File: config.mk
export PLATFORM = asap7
export DESIGN_NAME = pc_sequencer
export DESIGN_NICKNAME = d
export VERILOG_FILES = /design/src/rtl/pc_pkg.sv /design/src/rtl/pc_return_stack.sv /design/src/rtl/pc_sequencer.sv
export SDC_FILE = /design/constraint.sdc
export NUM_CORES = 1
export LEC_CHECK = 0
export BUFFER_PORTS_ARGS = -buffer_cell BUFx4_ASAP7_75t_R
export CORE_MARGIN = 1
export CORE_UTILIZATION = 40
export CORNER = BC
export CTS_CLUSTER_SIZE = 12
export DETAILED_ROUTE_END_ITERATION = 7
export SLEW_MARGIN = 20
export SYNTH_ARGS = -nofsm -noshare
export SYNTH_HDL_FRONTEND = slang
export SYNTH_SLANG_ARGS = --single-unit
File: constraint.sdc
# times in ps, capacitances in fF
create_clock -name clk -period 385 [get_ports clk]
set_input_delay 19.25 -clock clk [delete_from_list [all_inputs] [get_ports clk]]
set_output_delay 19.25 -clock clk [all_outputs]
set_load 3 [all_outputs]
File: src/rtl/pc_pkg.sv
// Shared definitions for the program-counter sequencer: control priority
// encoding, default step/reset constants and the RAS count-width helper.
package pc_pkg;

    typedef enum logic [2:0] {
        PC_RET,
        PC_CALL,
        PC_BRANCH,
        PC_REL,
        PC_SEQ
    } pc_sel_e;

    localparam int DEFAULT_STEP       = 4;
    localparam int DEFAULT_RESET_ADDR = 0;

    // One extra bit so the count can represent a completely full stack.
    function automatic int ras_count_width(input int depth);
        return $clog2(depth) + 1;
    endfunction

endpackage

File: src/rtl/pc_return_stack.sv
// Circular return-address stack: a full push overwrites the oldest entry,
// an empty pop leaves state alone; both report a one-cycle event.
module pc_return_stack
    import pc_pkg::*;
#(
    parameter int ADDR_WIDTH = 32,
    parameter int RAS_DEPTH  = 4
) (
    input  logic                                   clk,
    input  logic                                   reset,
    input  logic                                   push,
    input  logic                                   pop,
    input  logic [ADDR_WIDTH-1:0]                  push_data,
    output logic [ADDR_WIDTH-1:0]                  top_data,
    output logic [ras_count_width(RAS_DEPTH)-1:0]  count,
    output logic                                   empty,
    output logic                                   overflow_event,
    output logic                                   underflow_event
);

    localparam int CNT_W = ras_count_width(RAS_DEPTH);
    localparam int PTR_W = $clog2(RAS_DEPTH);

    logic [ADDR_WIDTH-1:0] mem [RAS_DEPTH];
    logic [PTR_W-1:0]      top_ptr;
    logic                  full;

    assign full            = (count == CNT_W'(RAS_DEPTH));
    assign empty           = (count == '0);
    assign overflow_event  = push && full;
    assign underflow_event = pop && !push && empty;
    assign top_data        = mem[top_ptr];

    // The pointer wraps naturally because the depth is a power of two, so a
    // push into a full stack lands on the oldest entry.
    always_ff @(posedge clk or negedge reset) begin
        if (!reset) begin
            top_ptr <= '0;
            count   <= '0;
        end else if (push) begin
            top_ptr <= top_ptr + PTR_W'(1);
            if (!full) begin
                count <= count + CNT_W'(1);
            end
        end else if (pop && !empty) begin
            top_ptr <= top_ptr - PTR_W'(1);
            count   <= count - CNT_W'(1);
        end
    end

    always_ff @(posedge clk) begin
        if (push) begin
            mem[top_ptr + PTR_W'(1)] <= push_data;
        end
    end

endmodule

File: src/rtl/pc_sequencer.sv
// Fetch-side program counter: prioritised next-address mux (ret > call >
// branch > relative > sequential), return-address stack and sticky flags.
module pc_sequencer
    import pc_pkg::*;
#(
    parameter int ADDR_WIDTH = 32,
    parameter int STEP       = DEFAULT_STEP,
    parameter int RESET_ADDR = DEFAULT_RESET_ADDR,
    parameter int RAS_DEPTH  = 4
) (
    input  logic                                   clk,
    input  logic                                   reset,
    input  logic                                   enable,
    input  logic                                   branch_valid,
    input  logic [ADDR_WIDTH-1:0]                  branch_target,
    input  logic                                   rel_valid,
    input  logic [ADDR_WIDTH-1:0]                  rel_offset,
    input  logic                                   call,
    input  logic                                   ret,
    input  logic                                   clear_flags,
    output logic [ADDR_WIDTH-1:0]                  address,
    output logic [ADDR_WIDTH-1:0]                  next_address,
    output logic [ras_count_width(RAS_DEPTH)-1:0]  ras_count,
    output logic                                   ras_overflow,
    output logic                                   ras_underflow
);

    localparam logic [ADDR_WIDTH-1:0] STEP_W  = ADDR_WIDTH'(STEP);
    localparam logic [ADDR_WIDTH-1:0] RESET_W = ADDR_WIDTH'(RESET_ADDR);

    pc_sel_e               sel;
    logic [ADDR_WIDTH-1:0] seq_address;
    logic [ADDR_WIDTH-1:0] top_data;
    logic                  ras_empty;
    logic                  push;
    logic                  pop;
    logic                  overflow_event;
    logic                  underflow_event;

    assign seq_address = address + STEP_W;

    always_comb begin
        sel = PC_SEQ;
        if (ret) begin
            sel = PC_RET;
        end else if (call) begin
            sel = PC_CALL;
        end else if (branch_valid) begin
            sel = PC_BRANCH;
        end else if (rel_valid) begin
            sel = PC_REL;
        end
    end

    // A return on an empty stack falls back to the sequential address.
    always_comb begin
        next_address = seq_address;
        case (sel)
            PC_RET:    next_address = ras_empty ? seq_address : top_data;
            PC_CALL:   next_address = branch_target;
            PC_BRANCH: next_address = branch_target;
            PC_REL:    next_address = address + rel_offset;
            PC_SEQ:    next_address = seq_address;
            default:   next_address = seq_address;
        endcase
    end

    assign push = enable && (sel == PC_CALL);
    assign pop  = enable && (sel == PC_RET);

    pc_return_stack #(
        .ADDR_WIDTH (ADDR_WIDTH),
        .RAS_DEPTH  (RAS_DEPTH)
    ) u_ras (
        .clk             (clk),
        .reset           (reset),
        .push            (push),
        .pop             (pop),
        .push_data       (seq_address),
        .top_data        (top_data),
        .count           (ras_count),
        .empty           (ras_empty),
        .overflow_event  (overflow_event),
        .underflow_event (underflow_event)
    );

    always_ff @(posedge clk or negedge reset) begin
        if (!reset) begin
            address <= RESET_W;
        end else if (enable) begin
            address <= next_address;
        end
    end

    // A new event in the same cycle as clear_flags leaves the flag set.
    always_ff @(posedge clk or negedge reset) begin
        if (!reset) begin
            ras_overflow  <= 1'b0;
            ras_underflow <= 1'b0;
        end else begin
            ras_overflow  <= overflow_event  || (ras_overflow  && !clear_flags);
            ras_underflow <= underflow_event || (ras_underflow && !clear_flags);
        end
    end

endmodule

==> results of run 1 <==
==> critical path: cells and delay by family (launching register included) <==
family | cells | cell delay [ps]
and+or+nand+nor | 5 | 167
AOI/OAI and AO/OA | 3 | 59
DFF | 1 | 43
buffers and inverters | 1 | 16
xor gates and xnor gates | 1 | 22
==> sequential cells by signal, indices dropped and copies added (netlist names) <==
name	count
ras_underflow	1
u_ras.mem	128
u_ras.count	3
address	32
u_ras.top_ptr	2
ras_overflow	1
==> Yosys cell counts (2+ instances only) <==
cell / n
OR3x1: 43
AO222x2: 15
XNOR2x2: 66
OR2x2: 30
OA31x2: 2
AO22x1: 9
AND2x2: 103
BUFx2: 93
NAND2x1: 95
NOR2x1: 91
AO211x2: 2
DFFHQNx1: 128
AO32x1: 13
AND4x1: 14
INVx1: 109
OA22x2: 9
BUFx6f: 2
AO221x1: 25
MAJx2: 19
AOI211x1: 2
OR4x1: 9
AO21x1: 200
OA211x2: 53
AOI21x1: 8
OA21x2: 81
OAI22x1: 8
AND3x1: 38
XOR2x2: 14
AOI221x1: 2
OAI21x1: 20
DFFASRHQNx1: 39
==> cells by family after synthesis <==
| kind of cell | Yosys count | share of synthesized area, % |
|---|---|---|
| other | 1 | 0.0262 |
| buffers and inverters | 204 | 7.10 |
| AO/OA/AOI/OAI | 452 | 29.4 |
| adder cells (fa/ha/maj) | 20 | 1.62 |
| AND/OR/NAND/NOR | 428 | 22.8 |
| XOR/XNOR | 81 | 7.80 |
| flip-flops | 167 | 31.3 |
==> metrics by stage <==
step                utilization (%)  setup TNS (ps)  instance area, um2
floorplan                         -               0                 168
global placement               44.3               0                 182
detailed placement             44.3               0                 182
CTS                            46.5           -65.8                 192
global route                   46.8            -146                 193
finish                         46.8           -39.9                 193
==> area by class of cell <==
cell class                      count  share of cell area, %
Inverter                          109                   2.48
Sequential cell                   167                   27.0
Timing Repair Buffer              217                   10.9
Clock inverter                      9                  0.831
Tap cell                          150                   2.27
Tie cell                           39                  0.884
Multi-Input combinational cell    981                   53.4
Clock buffer                       23                   2.23
==> per-layer routing <==
layer / routed length [um] / global-route usage [%] / up-vias
M1: - / - / 5005
M2: 1850 / 26.0 / 7330
M3: 2070 / 19.9 / 831
M4: 348 / 1.60 / 131
M5: 149 / 3.08 / 0
M6: 0 / 0 / 0
M7: 0 / 0 / -
==> repair_timing <==
| item | CTS | global route |
|---|---|---|
| hold buffers | 20 | 1 |
| hold endpoints to repair | 53 | 2 |
| endpoints found under the setup margin | 14 | 15 |
| gates resized for setup | 16 | 11 |
| pin swaps | 28 | 25 |
| setup buffers | 20 | 8 |
==> worst paths after layout <==
| kind | slack, ps | cells after the start | startpoint | end |
|---|---|---|---|---|
| min reg2reg | 44 | 2 | u_ras.mem[2][3]$_DFFE_PP_ | u_ras.mem[2][3]$_DFFE_PP_ |
| min in group clk | 5 | 5 | call | u_ras.count[1]$_DFFE_PN0P_ |
| min | 2 | 3 | reset | address[8]$_DFFE_PN0P_ |
| max reg2reg | 62 | 10 | address[5]$_DFFE_PN0P_ | address[31]$_DFFE_PN0P_ |
| max in group asynchronous | 336 | 3 | reset | address[20]$_DFFE_PN0P_ |
| max | -9 | 10 | address[5]$_DFFE_PN0P_ | next_address[23] |
==> report_power, final <==
group          total [uW]  leakage [uW]  switching [uW]  internal, uW
Sequential           1480        0.0240             263          1210
Clock                 611       0.00479             285           326
Combinational        3140        0.0931            1450          1680
Total                5220         0.122            2000          3220
==> results.md, run 1 <==
- Worst-path clk slew: between 10 and 15 ps
- Fin. Hold Viols: 0
- Post-route minimum period: ~390 ps
- DPL Wire Length: about 3200 um
- Vias in the first global route: around 12,000
- Worst relative slew slack: 48.2%
- Number of diodes: 0
- CTS tree: built
- Max FO, Critical Path: 4
- Slowest cell on the critical path: OR5x2
- Yosys top cell area share: between 20% and 30%
- Port Buffer Count: 140
- CP Class: reg2out
- Worst-Skew Late Latency: between 60 and 70 ps
- Leakage: 0.122 uW
- Most common cell after layout, fill and taps aside: AO21x1
- # placed instances: around 1,600
- Share of layout cells above drive strength 1: between 40% and 50%
- RSZ-0062 raised after global routing: true
- ANT nets after route: 0
- Final slew viol count: 0
- Syn-to-layout area delta: 15.8%
- Clock Skews: 7.87 ps
- Min Hold Slack: a little over 2 ps
- Routability congestion estimate: 0.621
- Async S/R FF share, synth: 23.4%
- Vias per cell: between 7 and 8
- DIE AREA: roughly 500 um2
- Register bit count reported by yosys: 167
- Cell count after synthesis: 1,353
- Pin count of the biggest net entering global routing: 48
- Startpoint Class: flip-flop
- Fillers: roughly 2,200
- Crit path cell chain: OR4x1 > OR4x2 > OR5x2 > OR3x2 > OR3x1 > XNOR2x2 > AO32x1 > AO22x2 > AO21x1 > BUFx4f
- Final setup viols: 8
- Cell Area, Synth: 167 um2
- Die Y: about 22 um
- DP Worst Slack: 29.1 ps
- CTS root buffer: BUFx4
- Max cap viols: 0
- Multi-input gate area: between 100 and 150 um2
- Core Area: 412 um2
- First-pass GRT wire length: about 6500 um
- Initial Util: 40.4%
- Sequential-to-total area share from yosys stat: between 30% and 40%
- Actual slew at the worst max-slew pin: between 150 and 200 ps
- Avg WL per Cell: 2.60 um
- Most frequent cells in the layout: 200 x AO21x1, 129 x BUFx4, 128 x DFFHQNx1
- Row cnt: 75
- Total congestion overflow: 0
- DR pass1 iterations: 4
- CP endpoint kind: output port
- Final Power: between 5000 and 6000 uW
- CTS buffer count: 17
- Synthesized area per cell: approximately 0.12 um2
- Initial DRC count: 332
- Synth warn: 1
- Violated checks: setup timing
- Fmax: around 2500 MHz
- Clk sinks: 167
- Worst EP required: ~370 ps
- Hold crit path type: in2async
- Residual DRC: 0
- Prevailing post-synth register cell: DFFHQNx1
- Netlist cell types: 42
- Final Cycle Share: 102%
- GRT Total Usage: about a tenth
- Via Count: ~13,000
- Sequential cell area: ~52 um2
- Max stage delay on crit path: roughly 46 ps
- Non-filler cells, final: ~1,700
- Nets: between 1,500 and 2,000
- DIE WIDTH: between 20 and 25 um
- H-tree depth: 4
- Top post-synthesis cells by area: DFFHQNx1 22%, AO21x1 10%, DFFASRHQNx1 8.9%
- Clock buffer depth: 2
- I/O Pins: between 100 and 150
- Pwr dens: approximately 27,000 nW/um2
- Largest area contributor in the netlist: DFFHQNx1
- Worst setup margin: -9.32 ps
- Drt total wl: 4410 um
- Worst EP arrival: between 300 and 400 ps
- Run status: complete, but fails checks
- Maximum vdd drop: between 7 and 8 mV
No activity file was read; power rests on OpenSTA's default activity.
==> run 2, diff against run 1 <==
- ABC_AREA: not set -> 1
==> results.md, run 2 <==
- ANT nets after route: 0 (unchanged)
- Simple-Gate Fraction of Synth Area: 27.1% (+4.3 points)
- CTS tree: built
- Hold crit path type: in2reg
- Cell count after synthesis: 1,579 (+17%)
- Residual DRC: 0 (unchanged)
- Number of diodes: 0 (unchanged)
- Initial Util: 40.6% (+0.14 points)
- Row cnt: 78 (+4.0%)
- Worst EP required: 366 ps (about the same)
- Prevailing post-synth register cell: DFFHQNx1
- Port Buffer Count: 140 (unchanged)
- Worst-Skew Late Latency: 65 ps (-2 ps)
- RSZ-0062 raised after global routing: true
- Netlist cell types: 41 (-2.4%)
- Top reg by flops: u_ras.mem
- Routability congestion estimate: 0.597 (-3.8%)
- Die Y: 23.3 um (+4.0%)
- Top post-synthesis cells by area: DFFHQNx1 21%, NOR2x1 12%, AO21x1 8.2%
- Total congestion overflow: 0 (unchanged)
- DR pass1 iterations: 6 (+2)
- Synth top cells by count: 255 x INVx1, 247 x NOR2x1, 171 x AO21x1, 150 x NAND2x1, 128 x DFFHQNx1
- Via Count: 13,600 (+2.5%)
- Worst relative slew slack: 42.4% (-5.8 points)
- Xor/xnor cell area share of the yosys netlist: 5.65% (-2.2 points)
- Fin. Hold Viols: 0 (unchanged)
- DIE AREA: 544 um2 (+8.2%)
- DRT M2 WL: 1880 um (+1.6%)
- Non-filler cells, final: 1,936 (+14%)
- Most frequent cell after synthesis: INVx1
- Clock buffer depth: 2 (unchanged)
- Register bit count reported by yosys: 167 (unchanged)
- Pwr dens: 26,500 nW/um2 (-2.1%)
- Nets: 1,840 (+15%)
- Post-synthesis compound-gate area fraction: 28.9% (-0.43 points)
- # placed instances: 1,867 (+16%)
- GRT Total Usage: 10.4% (+0.035 points)
- Leakage: 0.124 uW (+1.4%)
- M3 wire len: 2210 um (+7.1%)
- Max cap viols: 0 (unchanged)
- Synthesized area per cell: 0.115 um2 (-6.5%)
- R2r startpoint: address[2]$_DFFE_PN0P_
- DIE WIDTH: 23.3 um (+4.0%)
- Vias per cell: 7.04 (-10%)
- Drt total wl: 4620 um (+4.6%)
- Clk sinks: 167 (unchanged)
- Most frequent cells in the layout: 255 x INVx1, 246 x NOR2x1, 171 x AO21x1
- CTS root buffer: BUFx8
- Final slew viol count: 0 (unchanged)
- CTS buffer count: 17 (unchanged)
- Most common cell after layout, fill and taps aside: INVx1
- Cell Area, Synth: 182 um2 (+9.1%)
- Final Power: 5550 uW (+6.3%)
- Adder-cell share of the synthesized area: 0.257% (-1.4 points)
- Core Area: 448 um2 (+8.7%)
- Worst-path clk slew: 11 ps (-4 ps)
- CP Class: reg2out
- Pin count of the biggest net entering global routing: 53 (+10%)
- Worst EP arrival: 352 ps (-23 ps)
- Largest family of logic cells by synthesized area: compound AO/OA/AOI/OAI gates
- Launch point of the worst path: address[2]$_DFFE_PN0P_
- Run status: finished, final reports clean
- Final setup viols: 0 (-8)
- Fmax: 2690 MHz (+6.1%)
- Synth warn: 1 (unchanged)
- Share of layout cells above drive strength 1: 23.8% (-19 points)
- Util after Layout: 46.7% (-0.061 points)
- Startpoint Class: flip-flop
- CP endpoint kind: output port
- Actual slew at the worst max-slew pin: 184 ps (+18.7 ps)
- Hold_sp: branch_target[7]
- Largest register FFs: 128 (unchanged)
- I/O Pins: 141 (unchanged)
- Sequential-to-total area share from yosys stat: 28.7% (-2.6 points)
- Initial DRC count: 298 (-10%)
- Async S/R FF share, synth: 23.4% (unchanged)
- Post-route minimum period: 372 ps (-22.8 ps)
- Vias in the first global route: 12,000 (+4.3%)
- First-pass GRT wire length: 6870 um (+5.3%)
- DPL Wire Length: 3610 um (+11%)
- Max FO, Critical Path: 10 (+6)
- Avg WL per Cell: 2.38 um (-8.4%)
- Top flop regs: u_ras.mem x128, address x32, u_ras.count x3
- Largest area contributor in the netlist: DFFHQNx1
- Maximum vdd drop: 7.72 mV (-1.1%)
- Clock Skews: 8.23 ps (+0.359 ps)
- Final Cycle Share: 96.5% (-5.9 points)
- WL M4: 427 um (+23%)
- H-tree depth: 4 (unchanged)
- Syn-to-layout area delta: 15.2%
- Yosys top cell area share: 20.5% (-1.9 points)
## run 2: routing by layer
metal / up-vias / global-route usage (%) / part of all wire, %
M1: 5379 / - / -
M2: 7505 / 24.7 / 41
M3: 658 / 20.5 / 48
M4: 81 / 3.14 / 9.2
M5: 0 / 2.43 / 2.1
M6: 0 / 0 / 0
M7: - / 0 / 0
## run 2: cells by family after synthesis
kind of cell | count (synthesis)
simple gates | 540
compound gates | 474
buf+inv | 330
flops | 167
xor+xnor | 64
fa+ha+maj | 3
other cells | 1
## run 2: repair_timing
| action | in CTS | in global routing |
|---|---|---|
| endpoints found under the setup margin | 1 | 13 |
| gates resized for setup | 0 | 3 |
| pin swaps | 1 | 6 |
| gates cloned | 0 | 0 |
| endpoints found under the hold margin | 63 | 3 |
| hold buffers | 24 | 1 |
| setup buffers | 1 | 11 |
## run 2: power breakdown
part | switching, uW | internal [uW] | leakage [uW] | total, uW
Combinational | 1820 | 1390 | 0.0926 | 3210
Clock | 325 | 467 | 0.00685 | 792
Sequential | 308 | 1240 | 0.0242 | 1550
Total | 2450 | 3100 | 0.124 | 5550
## run 2: path summary, 6_finish.rpt
kind / end / slack (ps) / depth (start not counted)
worst max-delay path: next_address[23] / 13 / 12
worst min-delay path: address[7]$_DFFE_PN0P_ / 2 / 4
worst max register to register: address[20]$_DFFE_PN0P_ / 97 / 13
worst min register to register: u_ras.mem[0][1]$_DFFE_PP_ / 47 / 2
max in group asynchronous: address[20]$_DFFE_PN0P_ / 333 / 3
min in group asynchronous: u_ras.count[0]$_DFFE_PN0P_ / 5 / 3
## run 2: critical path, cell delays in order (launching register included)
cell	delay [ps]
DFFASRHQNx1	41
BUFx4f	22
NOR2x2	16
NAND2x2	19
NOR2x2	18
NAND3x2	30
NOR2x1	19
NAND2x1	12
XOR2x2	33
NOR2x1	11
OAI21x1	19
OR2x2	20
BUFx4	19
## run 2: area by class of cell
class | count | area (um2)
Tie cell | 39 | 1.71
Fill cell | 2489 | 239
Sequential cell | 167 | 52.1
Clock inverter | 10 | 1.27
Timing Repair Buffer | 200 | 19.5
Multi-Input combinational cell | 1081 | 113
Inverter | 261 | 11.5
Tap cell | 156 | 4.55
Clock buffer | 22 | 6.04
## run 2: per-stage QoR
step	hold WS, ps	TNS, ps	area, um2	setup WS, ps
4_1_cts	2.84	0	208	7.36
5_1_grt	1.62	-5.59	209	-3.51
3_3_place_gp	32.2	0	199	67.9
2_1_floorplan	2.35	0	183	84.8
6_report	2.38	0	209	13.5
3_5_place_dp	33.4	0	199	67.4
==> run 3, diff against run 2 <==
- PLACE_DENSITY_LB_ADDON: not set -> 0.05
==> results.md, run 3 (synthesis gave the netlist of run 2 again) <==
- Fin. Hold Viols: 0 (unchanged)
- M2 usage: 26.8% (+2.1 points)
- Nets: 1,841 (+0.054%)
- Pwr dens: 26,700 nW/um2 (+0.59%)
- Top flop regs: u_ras.mem x128, address x32, u_ras.count x3
- Final setup viols: 0 (unchanged)
- DIE WIDTH: 23.3 um (unchanged)
- CP endpoint kind: output port
- Vias in the first global route: 12,200 (+1.7%)
- First-pass GRT wire length: 7320 um (+6.6%)
- ANT nets after route: 0 (unchanged)
- Post-route minimum period: 369 ps (-2.67 ps)
- Final slew viol count: 0 (unchanged)
- Part of the power in the clock network: 14.4% (about the same)
- Util after Layout: 46.8% (+0.11 points)
- GRT Total Usage: 11.2% (+0.81 points)
- Initial DRC count: 192 (-36%)
- Routability congestion estimate: 0.584 (-2.3%)
- P_sw: 2480 uW (+0.93%)
- Max FO, Critical Path: 7 (-3)
- Worst-Skew Late Latency: 67 ps (+2 ps)
- Leakage: 0.124 uW (about the same)
- Setup TNS: 0 ps (unchanged)
- Syn-to-layout area delta: 15.5%
- Top reg by flops: u_ras.mem
- Run status: finished, final reports clean
- Most used routing layer: M2
- Comb power frac: 58.0% (about the same)
- Worst EP arrival: 350 ps (-3 ps)
- Initial Util: 40.6% (unchanged)
- M4 GRT Util: 2.90% (-0.24 points)
- Worst relative slew slack: 44.8% (+2.5 points)
- CTS root buffer: BUFx8
- M3 Resource Use GR: 22.8% (+2.3 points)
- Most frequent cells in the layout: 254 x INVx1, 247 x NOR2x1, 171 x AO21x1
- DPL Wire Length: 3800 um (+5.3%)
- Clock buffer depth: 2 (unchanged)
- Fmax: 2710 MHz (+0.72%)
- Hold crit path type: in2reg
- Actual slew at the worst max-slew pin: 177 ps (-7.88 ps)
- Drt total wl: 4930 um (+6.8%)
- Startpoint Class: flip-flop
- CTS buffer count: 17 (unchanged)
- DR pass1 iterations: 4 (-2)
- Fillers: 2,451 (-1.5%)
- H-tree depth: 4 (unchanged)
- Flop pwr share: 27.6% (-0.2 points)
- Placed Area: 199 um2 (+0.15%)
- Clk sinks: 167 (unchanged)
- CTS tree: built
- Maximum vdd drop: 10.5 mV (+36%)
- Power Internal: 3120 uW (+0.74%)
- Row cnt: 78 (unchanged)
- Total congestion overflow: 0 (unchanged)
- Core Area: 448 um2 (unchanged)
- Largest register FFs: 128 (unchanged)
- Number of diodes: 0 (unchanged)
- Port Buffer Count: 140 (unchanged)
- Residual DRC: 0 (unchanged)
- Share of layout cells above drive strength 1: 23.8% (-0.056 points)
- Most common cell after layout, fill and taps aside: INVx1
- CP Class: reg2out
- Pin count of the biggest net entering global routing: 65 (+23%)
- Final Cycle Share: 95.8% (-0.69 points)
- Worst-path clk slew: 11 ps (about the same)
- Worst EP required: 366 ps (about the same)
- Vias per cell: 7.07 (+0.42%)
- Max cap viols: 0 (unchanged)
- Final Cell Area: 210 um2 (+0.23%)
- Clock Skews: 12.0 ps (+3.76 ps)
- Net Sw Frac: 44.3% (+0.048 points)
- DIE AREA: 544 um2 (unchanged)
- I/O Pins: 141 (unchanged)
- Avg WL per Cell: 2.55 um (+6.8%)
- Via Count: 13,700 (+0.42%)
- RSZ-0062 raised after global routing: false
- Die Y: 23.3 um (unchanged)
-- run 3: power groups by stage --
stage | registers (uW) | clock network (uW) | logic, uW
after floorplan | 1510 | 0 | 2640
after global placement | 1570 | 0 | 3210
after detailed placement | 1570 | 0 | 3220
after CTS | 1560 | 813 | 3240
after global routing | 1570 | 841 | 3400
final | 1550 | 805 | 3250
-- run 3: timing repair --
| action | CTS | global route |
|---|---|---|
| pin swaps | 0 | 2 |
| resized for setup | 0 | 1 |
| setup buffers | 1 | 6 |
| endpoints found under the hold margin | 57 | 1 |
| endpoints found under the setup margin | 1 | 11 |
| hold buffers | 28 | 1 |
-- run 3: per-layer routing --
metal  share of wire [%]  routed length, um
M7                     0                  0
M6                     0                  0
M5                   1.5                 76
M4                   6.8                337
M3                    49               2430
M2                    42               2090
-- run 3: layout make-up --
type	instances	area (um2)	share of cell area (%)
clock buffer	21	6.21	2.96
clock inverter	10	1.63	0.778
inverter	261	11.5	5.49
multi-input combinational	1081	113	53.6
sequential	167	52.1	24.8
tap	156	4.55	2.17
tie	39	1.71	0.813
timing repair buffer	201	19.6	9.34
-- run 3: stage by stage --
stage | hold slack [ps] | power, uW | setup WS (ps) | instances
detailed placement | 35.6 | 4790 | 63.7 | 1869
CTS | 0.0889 | 5610 | 3.79 | 1929
floorplan | 2.35 | 4150 | 84.8 | 1617
global placement | 35.3 | 4790 | 65.9 | 1869
global route | 4.18 | 5810 | 0.0973 | 1936
finish | 6.12 | 5600 | 16.1 | 1936
-- run 3: path summary, 6_finish.rpt --
check	start	end	slack, ps	cells after the start
max in group asynchronous	reset	address[24]$_DFFE_PN0P_	333	3
min in group asynchronous	reset	address[10]$_DFFE_PN0P_	21	3
worst max register to register	u_ras.count[1]$_DFFE_PN0P_	address[21]$_DFFE_PN0P_	91	9
worst max-delay path	address[4]$_DFFE_PN0P_	next_address[28]	16	11
worst min register to register	u_ras.mem[0][2]$_DFFE_PP_	u_ras.mem[0][2]$_DFFE_PP_	47	2
worst min-delay path	branch_target[24]	address[24]$_DFFE_PN0P_	6	6
-- run 3: critical path, cell delays in order (launching register included) --
cell         delay, ps
DFFASRHQNx1         55
NOR2x1              23
NAND2x2             19
NOR2x2              22
NAND3x2             28
NOR3x1              29
AND2x2              25
NOR2x2              13
AOI21x1              9
NAND2x1             18
OR2x2               19
BUFx4               19
